==> src/rtl/any1_memseq.sv <==
// any1_memseq: element sequencer for ANY-1 strided, indexed and vector
// loads/stores. Walks element indices 0..VL-1, feeds each one to the address
// generator, and issues one req/ack memory transaction per enabled element.
//
// state  | meaning
// -------+---------------------------------------------------------------
// IDLE   | waiting for a command, cmd_ready high, step forced to 0
// STEP   | present elem on step; skip it in one cycle if its mask bit is 0
// CAPT   | address generator registers ea for the current step
// ISSUE  | mem_req held with latched address until mem_ack
// DONE   | one-cycle done pulse, err valid alongside
module any1_memseq #(
    parameter  int AWID  = 32,
    parameter  int MAXVL = 64,
    localparam int SW    = $clog2(MAXVL),
    localparam int VW    = SW + 1
) (
    input  logic             clk_i,
    input  logic             rst_ni,
    input  logic             cmd_valid_i,
    output logic             cmd_ready_o,
    input  logic             cmd_store_i,
    input  logic [VW-1:0]    cmd_vl_i,
    input  logic [MAXVL-1:0] cmd_mask_i,
    output logic [SW-1:0]    step_o,
    input  logic [AWID-1:0]  ea_i,
    output logic             mem_req_o,
    output logic             mem_we_o,
    output logic [AWID-1:0]  mem_adr_o,
    output logic [SW-1:0]    mem_elem_o,
    input  logic             mem_ack_i,
    input  logic             mem_err_i,
    output logic             wb_v_o,
    output logic [SW-1:0]    wb_elem_o,
    output logic             busy_o,
    output logic             done_o,
    output logic             err_o
);

    typedef enum logic [2:0] {
        S_IDLE  = 3'd0,
        S_STEP  = 3'd1,
        S_CAPT  = 3'd2,
        S_ISSUE = 3'd3,
        S_DONE  = 3'd4
    } state_e;

    state_e           state_q, state_d;
    logic [VW-1:0]    elem_q;
    logic [VW-1:0]    vl_q;
    logic [MAXVL-1:0] mask_q;
    logic             store_q;
    logic             err_q;
    logic [AWID-1:0]  adr_q;

    logic accept;
    logic advance;
    logic abort;
    logic last;

    // elem is one bit wider than step so that vl=MAXVL terminates without wrap
    assign last = ((elem_q + VW'(1)) == vl_q);

    // State register
    always_ff @(posedge clk_i or negedge rst_ni) begin
        if (!rst_ni) state_q <= S_IDLE;
        else         state_q <= state_d;
    end

    // Next-state decode plus the datapath strobes that go with each transition
    always_comb begin
        state_d = state_q;
        accept  = 1'b0;
        advance = 1'b0;
        abort   = 1'b0;
        case (state_q)
            S_IDLE: begin
                if (cmd_valid_i) begin
                    accept  = 1'b1;
                    state_d = (cmd_vl_i == '0) ? S_DONE : S_STEP;
                end
            end
            S_STEP: begin
                if (!mask_q[elem_q[SW-1:0]]) begin
                    advance = 1'b1;
                    state_d = last ? S_DONE : S_STEP;
                end else begin
                    state_d = S_CAPT;
                end
            end
            S_CAPT: state_d = S_ISSUE;
            S_ISSUE: begin
                if (mem_ack_i) begin
                    if (mem_err_i) begin
                        abort   = 1'b1;
                        state_d = S_DONE;
                    end else begin
                        advance = 1'b1;
                        state_d = last ? S_DONE : S_STEP;
                    end
                end
            end
            S_DONE:  state_d = S_IDLE;
            default: state_d = S_IDLE;
        endcase
    end

    // Command latch, element counter, error flag and request address
    always_ff @(posedge clk_i or negedge rst_ni) begin
        if (!rst_ni) begin
            elem_q  <= '0;
            vl_q    <= '0;
            mask_q  <= '0;
            store_q <= 1'b0;
            err_q   <= 1'b0;
            adr_q   <= '0;
        end else begin
            if (accept) begin
                store_q <= cmd_store_i;
                vl_q    <= cmd_vl_i;
                mask_q  <= cmd_mask_i;
                elem_q  <= '0;
                err_q   <= 1'b0;
            end
            if (advance) elem_q <= elem_q + VW'(1);
            if (abort)   err_q  <= 1'b1;
            // ea already reflects the current step here, so this edge is ISSUE entry
            if (state_q == S_CAPT) adr_q <= ea_i;
        end
    end

    // Outputs decoded from registered state; only wb_v looks at mem_ack
    always_comb begin
        cmd_ready_o = (state_q == S_IDLE);
        busy_o      = (state_q != S_IDLE);
        done_o      = (state_q == S_DONE);
        mem_req_o   = (state_q == S_ISSUE);
        step_o      = (state_q == S_IDLE) ? '0 : elem_q[SW-1:0];
        mem_we_o    = store_q;
        mem_adr_o   = adr_q;
        mem_elem_o  = elem_q[SW-1:0];
        wb_elem_o   = elem_q[SW-1:0];
        wb_v_o      = (state_q == S_ISSUE) & mem_ack_i & ~mem_err_i & ~store_q;
        err_o       = err_q;
    end

endmodule

==> config.mk <==
export PLATFORM = asap7
export DESIGN_NAME = any1_memseq
export DESIGN_NICKNAME = d
export VERILOG_FILES = /design/src/rtl/any1_memseq.sv
export SDC_FILE = /design/constraint.sdc
export NUM_CORES = 1
export LEC_CHECK = 0
export BUFFER_PORTS_ARGS = -buffer_cell BUFx2_ASAP7_75t_R
export CAP_MARGIN = 10
export CORE_MARGIN = 1
export CORE_UTILIZATION = 55
export CORNER = BC
export DETAILED_ROUTE_END_ITERATION = 8
export PLACE_DENSITY = 0.78
export SLEW_MARGIN = 10
export SYNTH_ARGS = -nofsm -noshare
export SYNTH_HDL_FRONTEND = slang
export SYNTH_SLANG_ARGS = --single-unit
==> constraint.sdc <==
# times in ps, capacitances in fF
create_clock -name clk_i -period 290 [get_ports clk_i]
set_clock_uncertainty 5 [all_clocks]
set_input_delay 87 -clock clk_i [delete_from_list [all_inputs] [get_ports clk_i]]
set_output_delay 87 -clock clk_i [all_outputs]
set_load 1 [all_outputs]
==> asap7_excerpts/config.mk <==
# From asap7/config.mk (excerpt)
# A value set with ?= is a default, which the design's own settings replace.
export DONT_USE_CELLS          = *x1p*_ASAP7* *xp*_ASAP7*
export DONT_USE_CELLS          += SDF* ICG*
export IO_PLACER_H             ?= M4
export IO_PLACER_V             ?= M5
export MIN_ROUTING_LAYER       ?= M2
export MIN_CLK_ROUTING_LAYER   ?= M4
export MAX_ROUTING_LAYER       ?= M7
==> asap7_excerpts/tech.lef <==
# From asap7/lef/asap7_tech_1x_201209.lef (excerpt)
LAYER M1
  TYPE ROUTING ;
  DIRECTION VERTICAL ;
  PITCH 0.036 ;
  WIDTH 0.018 ;
END M1
LAYER M2
  TYPE ROUTING ;
  DIRECTION HORIZONTAL ;
  WIDTH 0.018 ;
  PITCH 0.045 0.036 ;
END M2
LAYER M3
  TYPE ROUTING ;
  DIRECTION VERTICAL ;
  PITCH 0.036 ;
  WIDTH 0.018 ;
END M3
LAYER M4
  TYPE ROUTING ;
  DIRECTION HORIZONTAL ;
  PITCH 0.048 ;
  WIDTH 0.024 ;
END M4
LAYER M5
  TYPE ROUTING ;
  DIRECTION VERTICAL ;
  PITCH 0.048 ;
  WIDTH 0.024 ;
END M5
LAYER M6
  TYPE ROUTING ;
  DIRECTION HORIZONTAL ;
  PITCH 0.064 ;
  WIDTH 0.032 ;
END M6
LAYER M7
  TYPE ROUTING ;
  DIRECTION VERTICAL ;
  PITCH 0.064 ;
  WIDTH 0.032 ;
  TYPE ROUTING ;
  DIRECTION VERTICAL ;
END M7
# From asap7/lef/asap7sc7p5t_28_R_1x_220121a.lef (excerpt)
SITE asap7sc7p5t
  CLASS CORE ;
  SIZE 0.054 BY 0.270 ;
END asap7sc7p5t
==> asap7_excerpts/setRC.tcl <==
# From asap7/setRC.tcl (excerpt)
# Resistance in kohm and capacitance in fF, per um of wire. Final timing uses extracted values instead.
set_layer_rc -layer M2 -resistance 4.62311E-02 -capacitance 1.84542E-01
set_layer_rc -layer M3 -resistance 3.63251E-02 -capacitance 1.53955E-01
set_layer_rc -layer M4 -resistance 2.03083E-02 -capacitance 1.89434E-01
set_layer_rc -layer M5 -resistance 1.93005E-02 -capacitance 1.71593E-01
set_layer_rc -layer M6 -resistance 1.18619E-02 -capacitance 1.76146E-01
set_layer_rc -layer M7 -resistance 1.25311E-02 -capacitance 1.47030E-01
set_wire_rc -signal -resistance 3.23151E-02 -capacitance 1.73323E-01
set_wire_rc -clock -resistance 5.13971E-02 -capacitance 1.44549E-01
==> asap7_excerpts/cells.lib <==
/* Excerpt of the cell library that the flow read, with its values unchanged. Cells: for some kinds
   of gate, the type with the most instances after synthesis of the first run. Some cells of the
   worst setup path after layout of the first run are included. Delay tables are given for some arcs
   of that path. All files have the units and conditions of the first. Other cells, attributes and
   tables are omitted. */
/* asap7/lib/NLDM/asap7sc7p5t_AO_RVT_FF_nldm_211120.lib.gz */
library (asap7sc7p5t_AO_RVT_FF_nldm_211120) {
  delay_model : table_lookup;
  capacitive_load_unit (1,ff);
  leakage_power_unit : "1pW";
  time_unit : "1ps";
  voltage_unit : "1V";
  input_threshold_pct_fall : 50;
  input_threshold_pct_rise : 50;
  nom_temperature : 0;
  nom_voltage : 0.77;
  output_threshold_pct_fall : 50;
  output_threshold_pct_rise : 50;
  slew_lower_threshold_pct_fall : 10;
  slew_lower_threshold_pct_rise : 10;
  slew_upper_threshold_pct_fall : 90;
  slew_upper_threshold_pct_rise : 90;
  operating_conditions (PVT_0P77V_0C) {
    process : 1;
    temperature : 0;
    voltage : 0.77;
  }
  cell (AO21x1_ASAP7_75t_R) {
    area : 0.08748;
    leakage_power () {
      value : 82.0151;
    }
    pin (Y) {
      direction : output;
      function : "(A1 * A2) + (B)";
    }
    pin (A1) {
      direction : input;
      capacitance : 0.620008;
      rise_capacitance : 0.620008;
      fall_capacitance : 0.611597;
    }
    pin (A2) {
      direction : input;
      capacitance : 0.634173;
      rise_capacitance : 0.634173;
      fall_capacitance : 0.634001;
    }
    pin (B) {
      direction : input;
      capacitance : 0.634463;
      rise_capacitance : 0.626818;
      fall_capacitance : 0.634463;
    }
  }
}
/* asap7/lib/NLDM/asap7sc7p5t_INVBUF_RVT_FF_nldm_220122.lib.gz */
library (asap7sc7p5t_INVBUF_RVT_FF_nldm_211120) {
  lu_table_template (delay_template_7x7_x1) {
    variable_1 : input_net_transition;
    variable_2 : total_output_net_capacitance;
  }
  cell (BUFx2_ASAP7_75t_R) {
    area : 0.0729;
    leakage_power () {
      value : 86.9786;
    }
    pin (Y) {
      direction : output;
      function : "A";
    }
    pin (A) {
      direction : input;
      capacitance : 0.577042;
      rise_capacitance : 0.577042;
      fall_capacitance : 0.576706;
    }
  }
  cell (BUFx3_ASAP7_75t_R) {
    area : 0.08748;
    pin (Y) {
      direction : output;
      function : "A";
      timing () {
        related_pin : "A";
        timing_sense : positive_unate;
        timing_type : combinational;
        cell_rise (delay_template_7x7_x1) {
          index_1 ("5, 10, 20, 40, 80, 160, 320");
          index_2 ("1.44, 2.88, 5.76, 11.52, 23.04, 46.08, 92.16");
          values ( \
            "11.5991, 13.2707, 16.1685, 21.4832, 31.7658, 52.1587, 92.8633", \
            "13.1278, 14.7776, 17.6644, 22.9715, 33.2555, 53.6453, 94.3518", \
            "15.8255, 17.495, 20.3944, 25.6585, 35.9459, 56.3511, 97.0527", \
            "19.397, 21.1285, 24.0605, 29.4169, 39.6587, 60.0748, 100.767", \
            "24.01, 25.8579, 28.8689, 34.2457, 44.549, 64.9698, 105.804", \
            "29.7434, 31.8028, 35.0564, 40.4207, 50.6544, 71.1613, 111.883", \
            "36.184, 38.5544, 42.1955, 48.0169, 58.3653, 78.6883, 119.356" \
          );
        }
      }
    }
    pin (A) {
      direction : input;
      capacitance : 0.693513;
      rise_capacitance : 0.693366;
      fall_capacitance : 0.693513;
    }
  }
  cell (INVx1_ASAP7_75t_R) {
    area : 0.04374;
    leakage_power () {
      value : 32.6162;
    }
    pin (Y) {
      direction : output;
      function : "!A";
    }
    pin (A) {
      direction : input;
      capacitance : 0.683716;
      rise_capacitance : 0.683678;
      fall_capacitance : 0.683716;
    }
  }
}
/* asap7/lib/NLDM/asap7sc7p5t_SIMPLE_RVT_FF_nldm_211120.lib.gz */
library (asap7sc7p5t_SIMPLE_RVT_FF_nldm_250407) {
  lu_table_template (delay_template_7x7) {
    variable_1 : input_net_transition;
    variable_2 : total_output_net_capacitance;
  }
  cell (NOR2x1_ASAP7_75t_R) {
    area : 0.08748;
    cell_leakage_power : 45.8729;
    leakage_power () {
      value : 45.8729;
    }
    pin (Y) {
      direction : output;
      function : "(!A * !B)";
    }
    pin (A) {
      direction : input;
      capacitance : 1.08944;
      rise_capacitance : 1.05275;
      fall_capacitance : 1.08944;
    }
    pin (B) {
      direction : input;
      capacitance : 1.10419;
      rise_capacitance : 1.10419;
      fall_capacitance : 1.10223;
    }
  }
  cell (OR3x2_ASAP7_75t_R) {
    area : 0.10206;
    pin (Y) {
      direction : output;
      function : "(A) + (B) + (C)";
      timing () {
        related_pin : "B";
        timing_sense : positive_unate;
        timing_type : combinational;
        cell_fall (delay_template_7x7) {
          index_1 ("5, 10, 20, 40, 80, 160, 320");
          index_2 ("1.44, 2.88, 5.76, 11.52, 23.04, 46.08, 92.16");
          values ( \
            "23.9023, 26.8267, 31.5432, 39.4717, 53.6361, 80.7003, 134.334", \
            "24.965, 27.8852, 32.607, 40.5387, 54.7085, 81.7863, 135.418", \
            "27.2098, 30.1221, 34.8466, 42.7785, 56.9524, 84.0419, 137.67", \
            "31.377, 34.3458, 39.1263, 47.0778, 61.2802, 88.3873, 141.991", \
            "37.87, 40.9262, 45.8467, 53.9963, 68.4202, 95.6369, 149.232", \
            "48.1023, 51.3454, 56.4928, 64.7899, 79.3269, 106.657, 160.408", \
            "64.4479, 68.0027, 73.5497, 82.2485, 97.0238, 124.364, 178.1" \
          );
        }
      }
    }
    pin (A) {
      direction : input;
      capacitance : 0.654571;
      rise_capacitance : 0.654571;
      fall_capacitance : 0.653536;
    }
    pin (B) {
      direction : input;
      capacitance : 0.613134;
      rise_capacitance : 0.601292;
      fall_capacitance : 0.613134;
    }
    pin (C) {
      direction : input;
      capacitance : 0.643408;
      rise_capacitance : 0.630368;
      fall_capacitance : 0.643408;
    }
  }
}
/* asap7/lib/NLDM/asap7sc7p5t_SEQ_RVT_FF_nldm_220123.lib */
library (asap7sc7p5t_SEQ_RVT_FF_nldm_220123) {
  cell (DFFASRHQNx1_ASAP7_75t_R) {
    area : 0.37908;
    leakage_power () {
      value : 190.671;
    }
    pin (QN) {
      direction : output;
      function : "IQN";
    }
    pin (CLK) {
      direction : input;
      capacitance : 0.503152;
      rise_capacitance : 0.503152;
      fall_capacitance : 0.502958;
    }
    pin (D) {
      direction : input;
      capacitance : 0.623429;
      rise_capacitance : 0.623429;
      fall_capacitance : 0.620511;
    }
    pin (RESETN) {
      direction : input;
      capacitance : 0.802909;
      rise_capacitance : 0.802909;
      fall_capacitance : 0.800303;
    }
    pin (SETN) {
      direction : input;
      capacitance : 1.16446;
      rise_capacitance : 1.16211;
      fall_capacitance : 1.16446;
    }
    ff (IQN,IQNN) {
      clear : "!SETN";
      clocked_on : "CLK";
      next_state : "!D";
      preset : "!RESETN";
    }
  }
}
; ---- Use of the excerpt's cells after synthesis of the first run
[synth_cell_usage]
columns = cell_type, count, total_area_um2
row1 = AO21x1, 142, 12.422
row2 = DFFASRHQNx1, 115, 43.594
row3 = NOR2x1, 112, 9.798
row4 = INVx1, 53, 2.318
row5 = BUFx2, 40, 2.916
row6 = BUFx3, 6, 0.525
row7 = OR3x2, 1, 0.102
row8 = other types (29), 154, 16.446
row9 = all cells, 623, 88.122

; ---- Slew, load and delay along the final worst setup path of the first run
; With extracted wires. A load is pins plus wire; the timer also models wire resistance, so a delay can differ from the table's value at that load.
[layout_launch]
path_type = register to output
launch_clk_at_ps = 60.9
[layout_arcs]
columns = cell_type, pins, edge_in_out, input_wire_delay_ps, input_slew_ps, fanout, load_cap_fF, arc_delay_ps
row1 = DFFASRHQNx1, CLK->QN, rise->rise, 0.0, 11.1, 3, 3.26, 49.2
row2 = INVx2, A->Y, rise->fall, 0.5, 30.1, 3, 2.28, 9.8
row3 = OR3x2, B->Y, fall->fall, 0.2, 12.6, 3, 2.63, 27.7
row4 = OR3x1, A->Y, fall->fall, 0.5, 14.0, 2, 2.56, 26.0
row5 = NOR2x1, B->Y, fall->rise, 0.4, 18.1, 1, 0.79, 9.0
row6 = BUFx3, A->Y, rise->rise, 0.1, 11.4, 1, 1.13, 13.1
[layout_capture]
arrival_ps = 197.6
required_time_ps = 198.0
path_slack_ps = 0.4

==> results.cfg, run 1 <==
[global_route]
grt_pass1_wl_um = 3060
gr-total-overflow = 0
track_usage_pct = 11.2
grt_pass1_vias = 6345
grt_max_degree = 50

[yosys]
ys_ff_latch = 115
synth_warnings = 1
synth-simple-area-share_pct = 21.0
ys_types = 36
synth_compound_area_share_pct = 21.0
netlist_area_um2 = 88.1
avgSynthCellArea_um2 = 0.141
synth_comb_area_leader = compound AO/OA/AOI/OAI gates
synth_cells = 623
seq_area_frac_synth_pct = 49.5
synth_fa_ha_area_share_pct = 0
synth-xor-area-share_pct = 0.910

[timing]
tightest_slew_ps = 94.0
rsz0062_at_grt = true
setup_viol = 0
hold_viol_final = 0
period_share_pct = 99.9
slew_viol_final = 0
max-slew-margin-rel_pct = 70.6
whs_ps = 25.4
fin_tns_setup_ps = 0
clock.fmax_mhz = 3450
fin_crit_ps = 290

[finish]
layout_common_cells = BUFx2, AO21x1, DFFASRHQNx1, TIEHIx1, NOR2x1
final_cells = 1010
post-route-util_pct = 72.7
antenna_cells = 0
mostFrequentLayoutCell = BUFx2
layout.nets = 1014
area_delta_synth_final_pct = 28.9
drive_gt1_share_pct = 33.2
fillers = 811
final_area_um2 = 114

[clock_network]
clockBufferDepth = 2
clk_latency_ps = 62
hold_buffers = 0
htreeDepth = 4
clkTransAtPathRegs_ps = 11
tritoncts = built
cts_buffers = 17
root_buffer = BUFx4
cts_sinks = 115

[detailed_routing]
ant_nets = 0
drtIter0Drc = 135
dr.pass1.iters = 3
wire_per_inst_um = 1.90
drc = 0
dr_total_vias = 6588
wl_um = 1920
vias_per_cell = 6.52

[worst_setup_path]
r2r_end = state_q[2]$_DFFE_PN0P_
cp_num_buf_inv = 2
max_stage_delay_ps = 49
crit_family = simple AND/OR/NAND/NOR gates
r2r_slack_ps = 20
cp_cell_sequence = INVx2 > OR3x2 > OR3x1 > NOR2x1 > BUFx3
reg2reg_from = elem_q[2]$_DFFE_PN0P_
cp_max_fo = 3
critical_path_class = flip-flop to output port
crit_slowest_cell = DFFASRHQNx1
crit_path_start_kind = flip-flop
end_kind = output port
rr_worst_depth = 9
critical_path_required_ps = 198
arrival_ps = 198

[floorplanning]
rows = 46
boundaryPins = 166
start_util_pct = 56.4
die_h_um = 14.7
die_area_um2 = 215
die_width_um = 14.7
core_um2 = 156

[placed_design]
dpl_cell_area_um2 = 106
place_inst = 965
port_buffers = 165
gp_congestion = 0.567
dp_hpwl_um = 1440

[min_path]
hold_path.class = input port to asynchronous set/reset pin

[run_status]
status = finished clean

[power_and_ir_drop]
irDropWorstVdd_mv = 8.36
static-leakage-power_uw = 0.0564
power-per-cell-area_nw_per_um2 = 35200

[job]
max_cap_viol_count = 0
## layout make-up
cell class,instances,area (um2),area share [%]
flip-flops and latches,115,43.6,38.4
multi-input cells,401,38.1,33.5
repair buffers,201,16.1,14.2
tie cells,115,5.03,4.43
clock buffers,21,4.24,3.74
well taps,92,2.68,2.36
inverters,54,2.41,2.12
clock inverters,11,1.46,1.28
## timing repair
action	CTS	global route
pin swaps	0	2
setup buffers	4	9
setup endpoints to repair	6	6
resized for setup	3	4
## logic make-up after synthesis
family / after synthesis
XOR/XNOR: 5
buffers and inverters: 106
AND/OR/NAND/NOR: 207
other: 1
AO/OA/AOI/OAI: 189
flip-flops: 115
## power breakdown
part	switching (uW)	internal, uW
logic	938	1070
clock network	286	436
registers	254	1020
## Yosys cell counts
master	instances	area, um2
NOR2x2	1	0.146
NAND2x1	12	1.05
AO21x2	4	0.408
BUFx2	40	2.92
AND3x1	25	2.19
AND2x4	1	0.146
AOI211x1	2	0.350
DFFASRHQNx1	115	43.6
AND2x6	1	0.175
AO21x1	142	12.4
AOI21x1	5	0.583
AND2x2	32	2.80
NOR2x1	112	9.80
OA21x2	7	0.714
OA211x2	4	0.467
BUFx6f	4	0.583
OR3x1	7	0.612
INVx1	53	2.32
INVx2	1	0.0583
TIEHIx1	1	0.0437
OAI22x1	1	0.146
OA33x2	2	0.292
OR2x2	5	0.437
XNOR2x2	5	0.802
OR5x1	2	0.233
OR4x1	4	0.408
BUFx4f	2	0.233
OA22x2	2	0.292
AND3x2	1	0.102
AOI22x1	18	2.62
OR3x2	1	0.102
BUFx3	6	0.525
AND5x1	1	0.117
OAI21x1	1	0.117
AO32x1	1	0.117
AND4x1	2	0.204
## metal layers
| layer | share of wire, % | routed length [um] | GRT usage [%] | vias up |
|---|---|---|---|---|
| M3 | 48 | 924 | 22.0 | 450 |
| M1 | - | - | - | 2501 |
| M7 | 0 | 0 | 0 | - |
| M2 | 34 | 657 | 23.4 | 3529 |
| M6 | 0 | 0 | 0 | 0 |
| M5 | 5.0 | 96 | 3.92 | 0 |
| M4 | 12 | 238 | 5.86 | 108 |
## stage by stage
step	total power, uW	setup slack [ps]
3_3_place_gp	3190	28.3
2_1_floorplan	2880	33.7
4_1_cts	3960	-4.38
3_5_place_dp	3220	24.7
6_report	4000	0.376
5_1_grt	4130	-4.97
## registers in the layout (all words and copies together) (netlist names)
name / count
mask_q: 64
mem_adr_o: 32
elem_q: 7
vl_q: 7
state_q: 3
err_o: 1
mem_we_o: 1
## worst max path at each step
stage / startpoint / endpoint / cells after the start
after global placement: elem_q[2]$_DFFE_PN0P_ / elem_q[1]$_DFFE_PN0P_ / 9
after floorplan: state_q[2]$_DFFE_PN0P_ / wb_v_o / 5
final: state_q[2]$_DFFE_PN0P_ / wb_v_o / 5
after CTS: state_q[2]$_DFFE_PN0P_ / wb_v_o / 5
after global routing: state_q[2]$_DFFE_PN0P_ / wb_v_o / 5
after detailed placement: elem_q[0]$_DFFE_PN0P_ / elem_q[1]$_DFFE_PN0P_ / 10
(Power assumes the default switching activity.)
==> run 2, diff against run 1 <==
Settings changed: RECOVER_POWER set to 25.
==> results.cfg, run 2 (same netlist as run 1, synthesis figures left out) <==
[clock_network]
root_buffer = BUFx4
clockBufferDepth = 2
tritoncts = built
hold_buffers = 0
cts_sinks = 115
clkTransAtPathRegs_ps = 11
cts_buffers = 17
clk_latency_ps = 62
htreeDepth = 4

[floorplanning]
die_area_um2 = 215
die_h_um = 14.7
start_util_pct = 56.4
boundaryPins = 166
die_width_um = 14.7
rows = 46
core_um2 = 156

[power_and_ir_drop]
power-per-cell-area_nw_per_um2 = 35300
finalPower_uw = 4000
irDropWorstVdd_mv = 8.33
static-leakage-power_uw = 0.0562

[placed_design]
dp_hpwl_um = 1440
place_inst = 965
port_buffers = 165
gp_congestion = 0.567

[detailed_routing]
drc = 0
ant_nets = 0
wl_um = 1920
dr.pass1.iters = 4
drtIter0Drc = 134
vias_per_cell = 6.56
wire_per_inst_um = 1.90
dr_total_vias = 6624

[min_path]
hold_path.class = input port to asynchronous set/reset pin

[global_route]
grt_pass1_wl_um = 3060
track_usage_pct = 11.2
gr-total-overflow = 0
grt_max_degree = 50
grt_pass1_vias = 6345

[worst_setup_path]
end_kind = output port
rr_worst_depth = 9
crit_slowest_cell = DFFASRHQNx1
critical_path_required_ps = 198
cp_cell_sequence = INVx2 > OR3x2 > OR3x1 > NOR2x1 > BUFx3
critical_path_class = flip-flop to output port
cp_num_buf_inv = 2
critical_path_depth = 5
arrival_ps = 198
crit_family = simple AND/OR/NAND/NOR gates
max_stage_delay_ps = 49
crit_path_start_kind = flip-flop
cp_max_fo = 3

[timing]
fin_tns_setup_ps = 0
setup_viol = 0
slew_viol_final = 0
rsz0062_at_grt = true
whs_ps = 24.3
tightest_slew_ps = 171
clock.fmax_mhz = 3450
max-slew-margin-rel_pct = 46.5
hold_viol_final = 0
period_share_pct = 99.9
fin_crit_ps = 290

[finish]
mostFrequentLayoutCell = BUFx2
layout_common_cells = BUFx2, AO21x1, DFFASRHQNx1, TIEHIx1, NOR2x1
post-route-util_pct = 72.6
fillers = 815
largest_reg_flops = 64
antenna_cells = 0
multi_input_area_um2 = 38.1
area_delta_synth_final_pct = 28.7
seq_area_um2 = 43.6
drive_gt1_share_pct = 33.2
final_cells = 1010
regMostFlops = mask_q
layout.nets = 1014

[job]
max_cap_viol_count = 0

[run_status]
status = finished clean
-- run 2: cell types whose count changed in the layout (fill, tap and decap cells not counted) --
cell,change
BUFx2,+3
BUFx6f,-2
BUFx3,-1
-- run 2: path summary, 6_finish.rpt --
kind,start,slack [ps],endpoint
worst max register to register,elem_q[2]$_DFFE_PN0P_,20,state_q[2]$_DFFE_PN0P_
worst min-delay path,rst_ni,24,err_o$_DFFE_PN0P_
worst min register to register,err_o$_DFFE_PN0P_,43,err_o$_DFFE_PN0P_
worst max-delay path,state_q[2]$_DFFE_PN0P_,0.3,wb_v_o
max in group asynchronous,rst_ni,153,mask_q[36]$_DFFE_PN0P_
min in group clk_i,cmd_mask_i[32],32,mask_q[32]$_DFFE_PN0P_
-- run 2: layout make-up --
cell class	count	area share, %
Tie cell	115	4.43
Clock inverter	11	1.29
Clock buffer	21	3.74
Tap cell	92	2.37
Multi-Input combinational cell	401	33.5
Timing Repair Buffer	201	14.1
Inverter	54	2.12
Sequential cell	115	38.4
-- run 2: routing by layer --
| metal | vias to the layer above | wire length (um) | global-route usage, % |
|---|---|---|---|
| M7 | - | 0 | 0 |
| M6 | 0 | 0 | 0 |
| M5 | 0 | 97 | 3.92 |
| M4 | 109 | 240 | 5.86 |
| M3 | 457 | 926 | 22.0 |
| M2 | 3557 | 652 | 23.4 |
| M1 | 2501 | - | - |
-- run 2: metrics by stage --
| step | area [um2] | setup slack (ps) |
|---|---|---|
| 3_5_place_dp | 106 | 24.7 |
| 6_report | 113 | 0.304 |
| 3_3_place_gp | 106 | 28.3 |
| 4_1_cts | 113 | -4.38 |
| 5_1_grt | 113 | -4.97 |
| 2_1_floorplan | 93.1 | 33.7 |
-- run 2: report_power, final --
group / internal, uW / switching (uW) / leakage [uW]
Clock: 436 / 286 / 0.00485
Combinational: 1070 / 938 / 0.0382
Sequential: 1020 / 255 / 0.0131
-- run 2: repair_timing --
| item | CTS | global route |
|---|---|---|
| setup buffers | 4 | 9 |
| endpoints found under the setup margin | 6 | 6 |
| pin swaps | 0 | 2 |
| gates resized for setup | 3 | 4 |
==> run 3, diff against run 2 <==
Settings changed: CORE_UTILIZATION 55 to 59, PLACE_DENSITY 0.78 to 0.83.
Clock period 290 ps to 367 ps, I/O delays scaled along.
==> results.cfg, run 3 (same netlist as run 1, synthesis figures left out) <==
[run_status]
status = finished clean

[timing]
setup_ws_ps = 8.81
tightest_slew_ps = 168
fin_tns_setup_ps = 0
period_share_pct = 97.6
slew_viol_final = 0
max-slew-margin-rel_pct = 47.3
fin_crit_ps = 358
clock.fmax_mhz = 2790
rsz0062_at_grt = false
hold_viol_final = 0
setup_viol = 0

[worst_setup_path]
cp_cell_sequence = AND3x1 > INVx1 > BUFx2
crit_slowest_cell = AND3x1
max_stage_delay_ps = 72
arrival_ps = 243
reg2reg_from = elem_q[2]$_DFFE_PN0P_
startpoint = state_q[0]$_DFFE_PN0P_
end_kind = output port
crit_path_start_kind = flip-flop
critical_path_class = flip-flop to output port
critical_path_required_ps = 252
cp_max_fo = 18

[detailed_routing]
vias_per_cell = 6.69
drc = 0
ant_nets = 0
drtIter0Drc = 133
wire_per_inst_um = 1.90
dr_total_vias = 6543
dr_wl_m4_um = 302
wl_um = 1860
wl_m2_um = 587
dr.pass1.iters = 4
wl_m3_um = 881

[placed_design]
gp_congestion = 0.592
dp_slack_ps = 62.6
port_buffers = 165
dp_hpwl_um = 1390

[floorplanning]
boundaryPins = 166
start_util_pct = 61.1
die_area_um2 = 202
die_h_um = 14.2
die_width_um = 14.2
rows = 44
core_um2 = 144

[finish]
drive_gt1_share_pct = 30.7
area_delta_synth_final_pct = 24.6
regMostFlops = mask_q
layout.nets = 986
layout_common_cells = BUFx2, AO21x1, DFFASRHQNx1, TIEHIx1, NOR2x1
largest_reg_flops = 64
antenna_cells = 0
mostFrequentLayoutCell = BUFx2

[clock_network]
hold_buffers = 0
root_buffer = BUFx4
cts_buffers = 17
clockBufferDepth = 2
clk_latency_ps = 62
tritoncts = built
clkTransAtPathRegs_ps = 11
cts_setup_buffers = 0
htreeDepth = 4
cts_sinks = 115
ctsResizeCount = 0

[global_route]
grt_max_degree = 54
grt_pass1_wl_um = 2970
gr-total-overflow = 0
grt_pass1_vias = 6288
track_usage_pct = 11.7

[power_and_ir_drop]
sw_frac_of_total_pct = 37.1
static-leakage-power_uw = 0.0526
irDropWorstVdd_mv = 7.22
netSwitchingPower_uw = 1130
p_seq_share_pct = 32.9
clkPwrFrac_pct = 18.2
power-per-cell-area_nw_per_um2 = 27800
power.internal_uw = 1920
pwr-share-comb_pct = 48.8

[job]
max_cap_viol_count = 0

[min_path]
hold_path.class = flip-flop to flip-flop
worstHoldStart = err_o$_DFFE_PN0P_
[run 3: metrics by stage]
stage	utilization [%]	cells	power (uW)	hold slack (ps)	instance area, um2
floorplan	-	737	2280	41.4	93.1
global placement	72.4	946	2460	41.7	105
detailed placement	72.4	946	2490	41.6	105
CTS	76.1	978	3050	41.9	110
global route	76.1	978	3150	44.6	110
finish	76.1	978	3050	42.0	110
[run 3: cell type report]
| class | count | area, um2 |
|---|---|---|
| sequential | 115 | 43.6 |
| multi-input combinational | 401 | 37.9 |
| fill | 728 | 34.5 |
| timing repair buffer | 173 | 12.9 |
| tie | 115 | 5.03 |
| clock buffer | 23 | 4.39 |
| tap | 88 | 2.57 |
| inverter | 54 | 2.38 |
| clock inverter | 9 | 1.01 |
[run 3: power groups by stage]
| stage | sequential, uW | clock (uW) | combinational [uW] |
|---|---|---|---|
| final | 1000 | 557 | 1490 |
| after global routing | 1020 | 578 | 1550 |
| after CTS | 1000 | 560 | 1490 |
| after detailed placement | 1010 | 0 | 1480 |
| after global placement | 1010 | 0 | 1460 |
| after floorplan | 961 | 0 | 1320 |
[run 3: final timing paths]
kind | end | slack [ps] | cells past startpoint
worst max-delay path | busy_o | 9 | 3
worst min-delay path | err_o$_DFFE_PN0P_ | 42 | 2
worst max register to register | state_q[0]$_DFFE_PN0P_ | 58 | 8
worst min register to register | err_o$_DFFE_PN0P_ | 42 | 2
max in group asynchronous | mem_adr_o[4]$_DFFE_PN0P_ | 173 | 2
min in group asynchronous | mask_q[16]$_DFFE_PN0P_ | 59 | 1
[run 3: critical path, delay by kind of cell, from the launching register on]
family	cells	cell delay, ps
buffers and inverters	2	47
flip-flops	1	58
AND/OR/NAND/NOR	1	72
[run 3: routing by layer]
layer	global-route usage, %	vias up	share of wire, %
M4	6.40	94	16
M6	0	0	0
M5	3.81	0	4.6
M1	-	2445	-
M3	22.5	541	47
M2	25.1	3463	32
M7	0	-	0
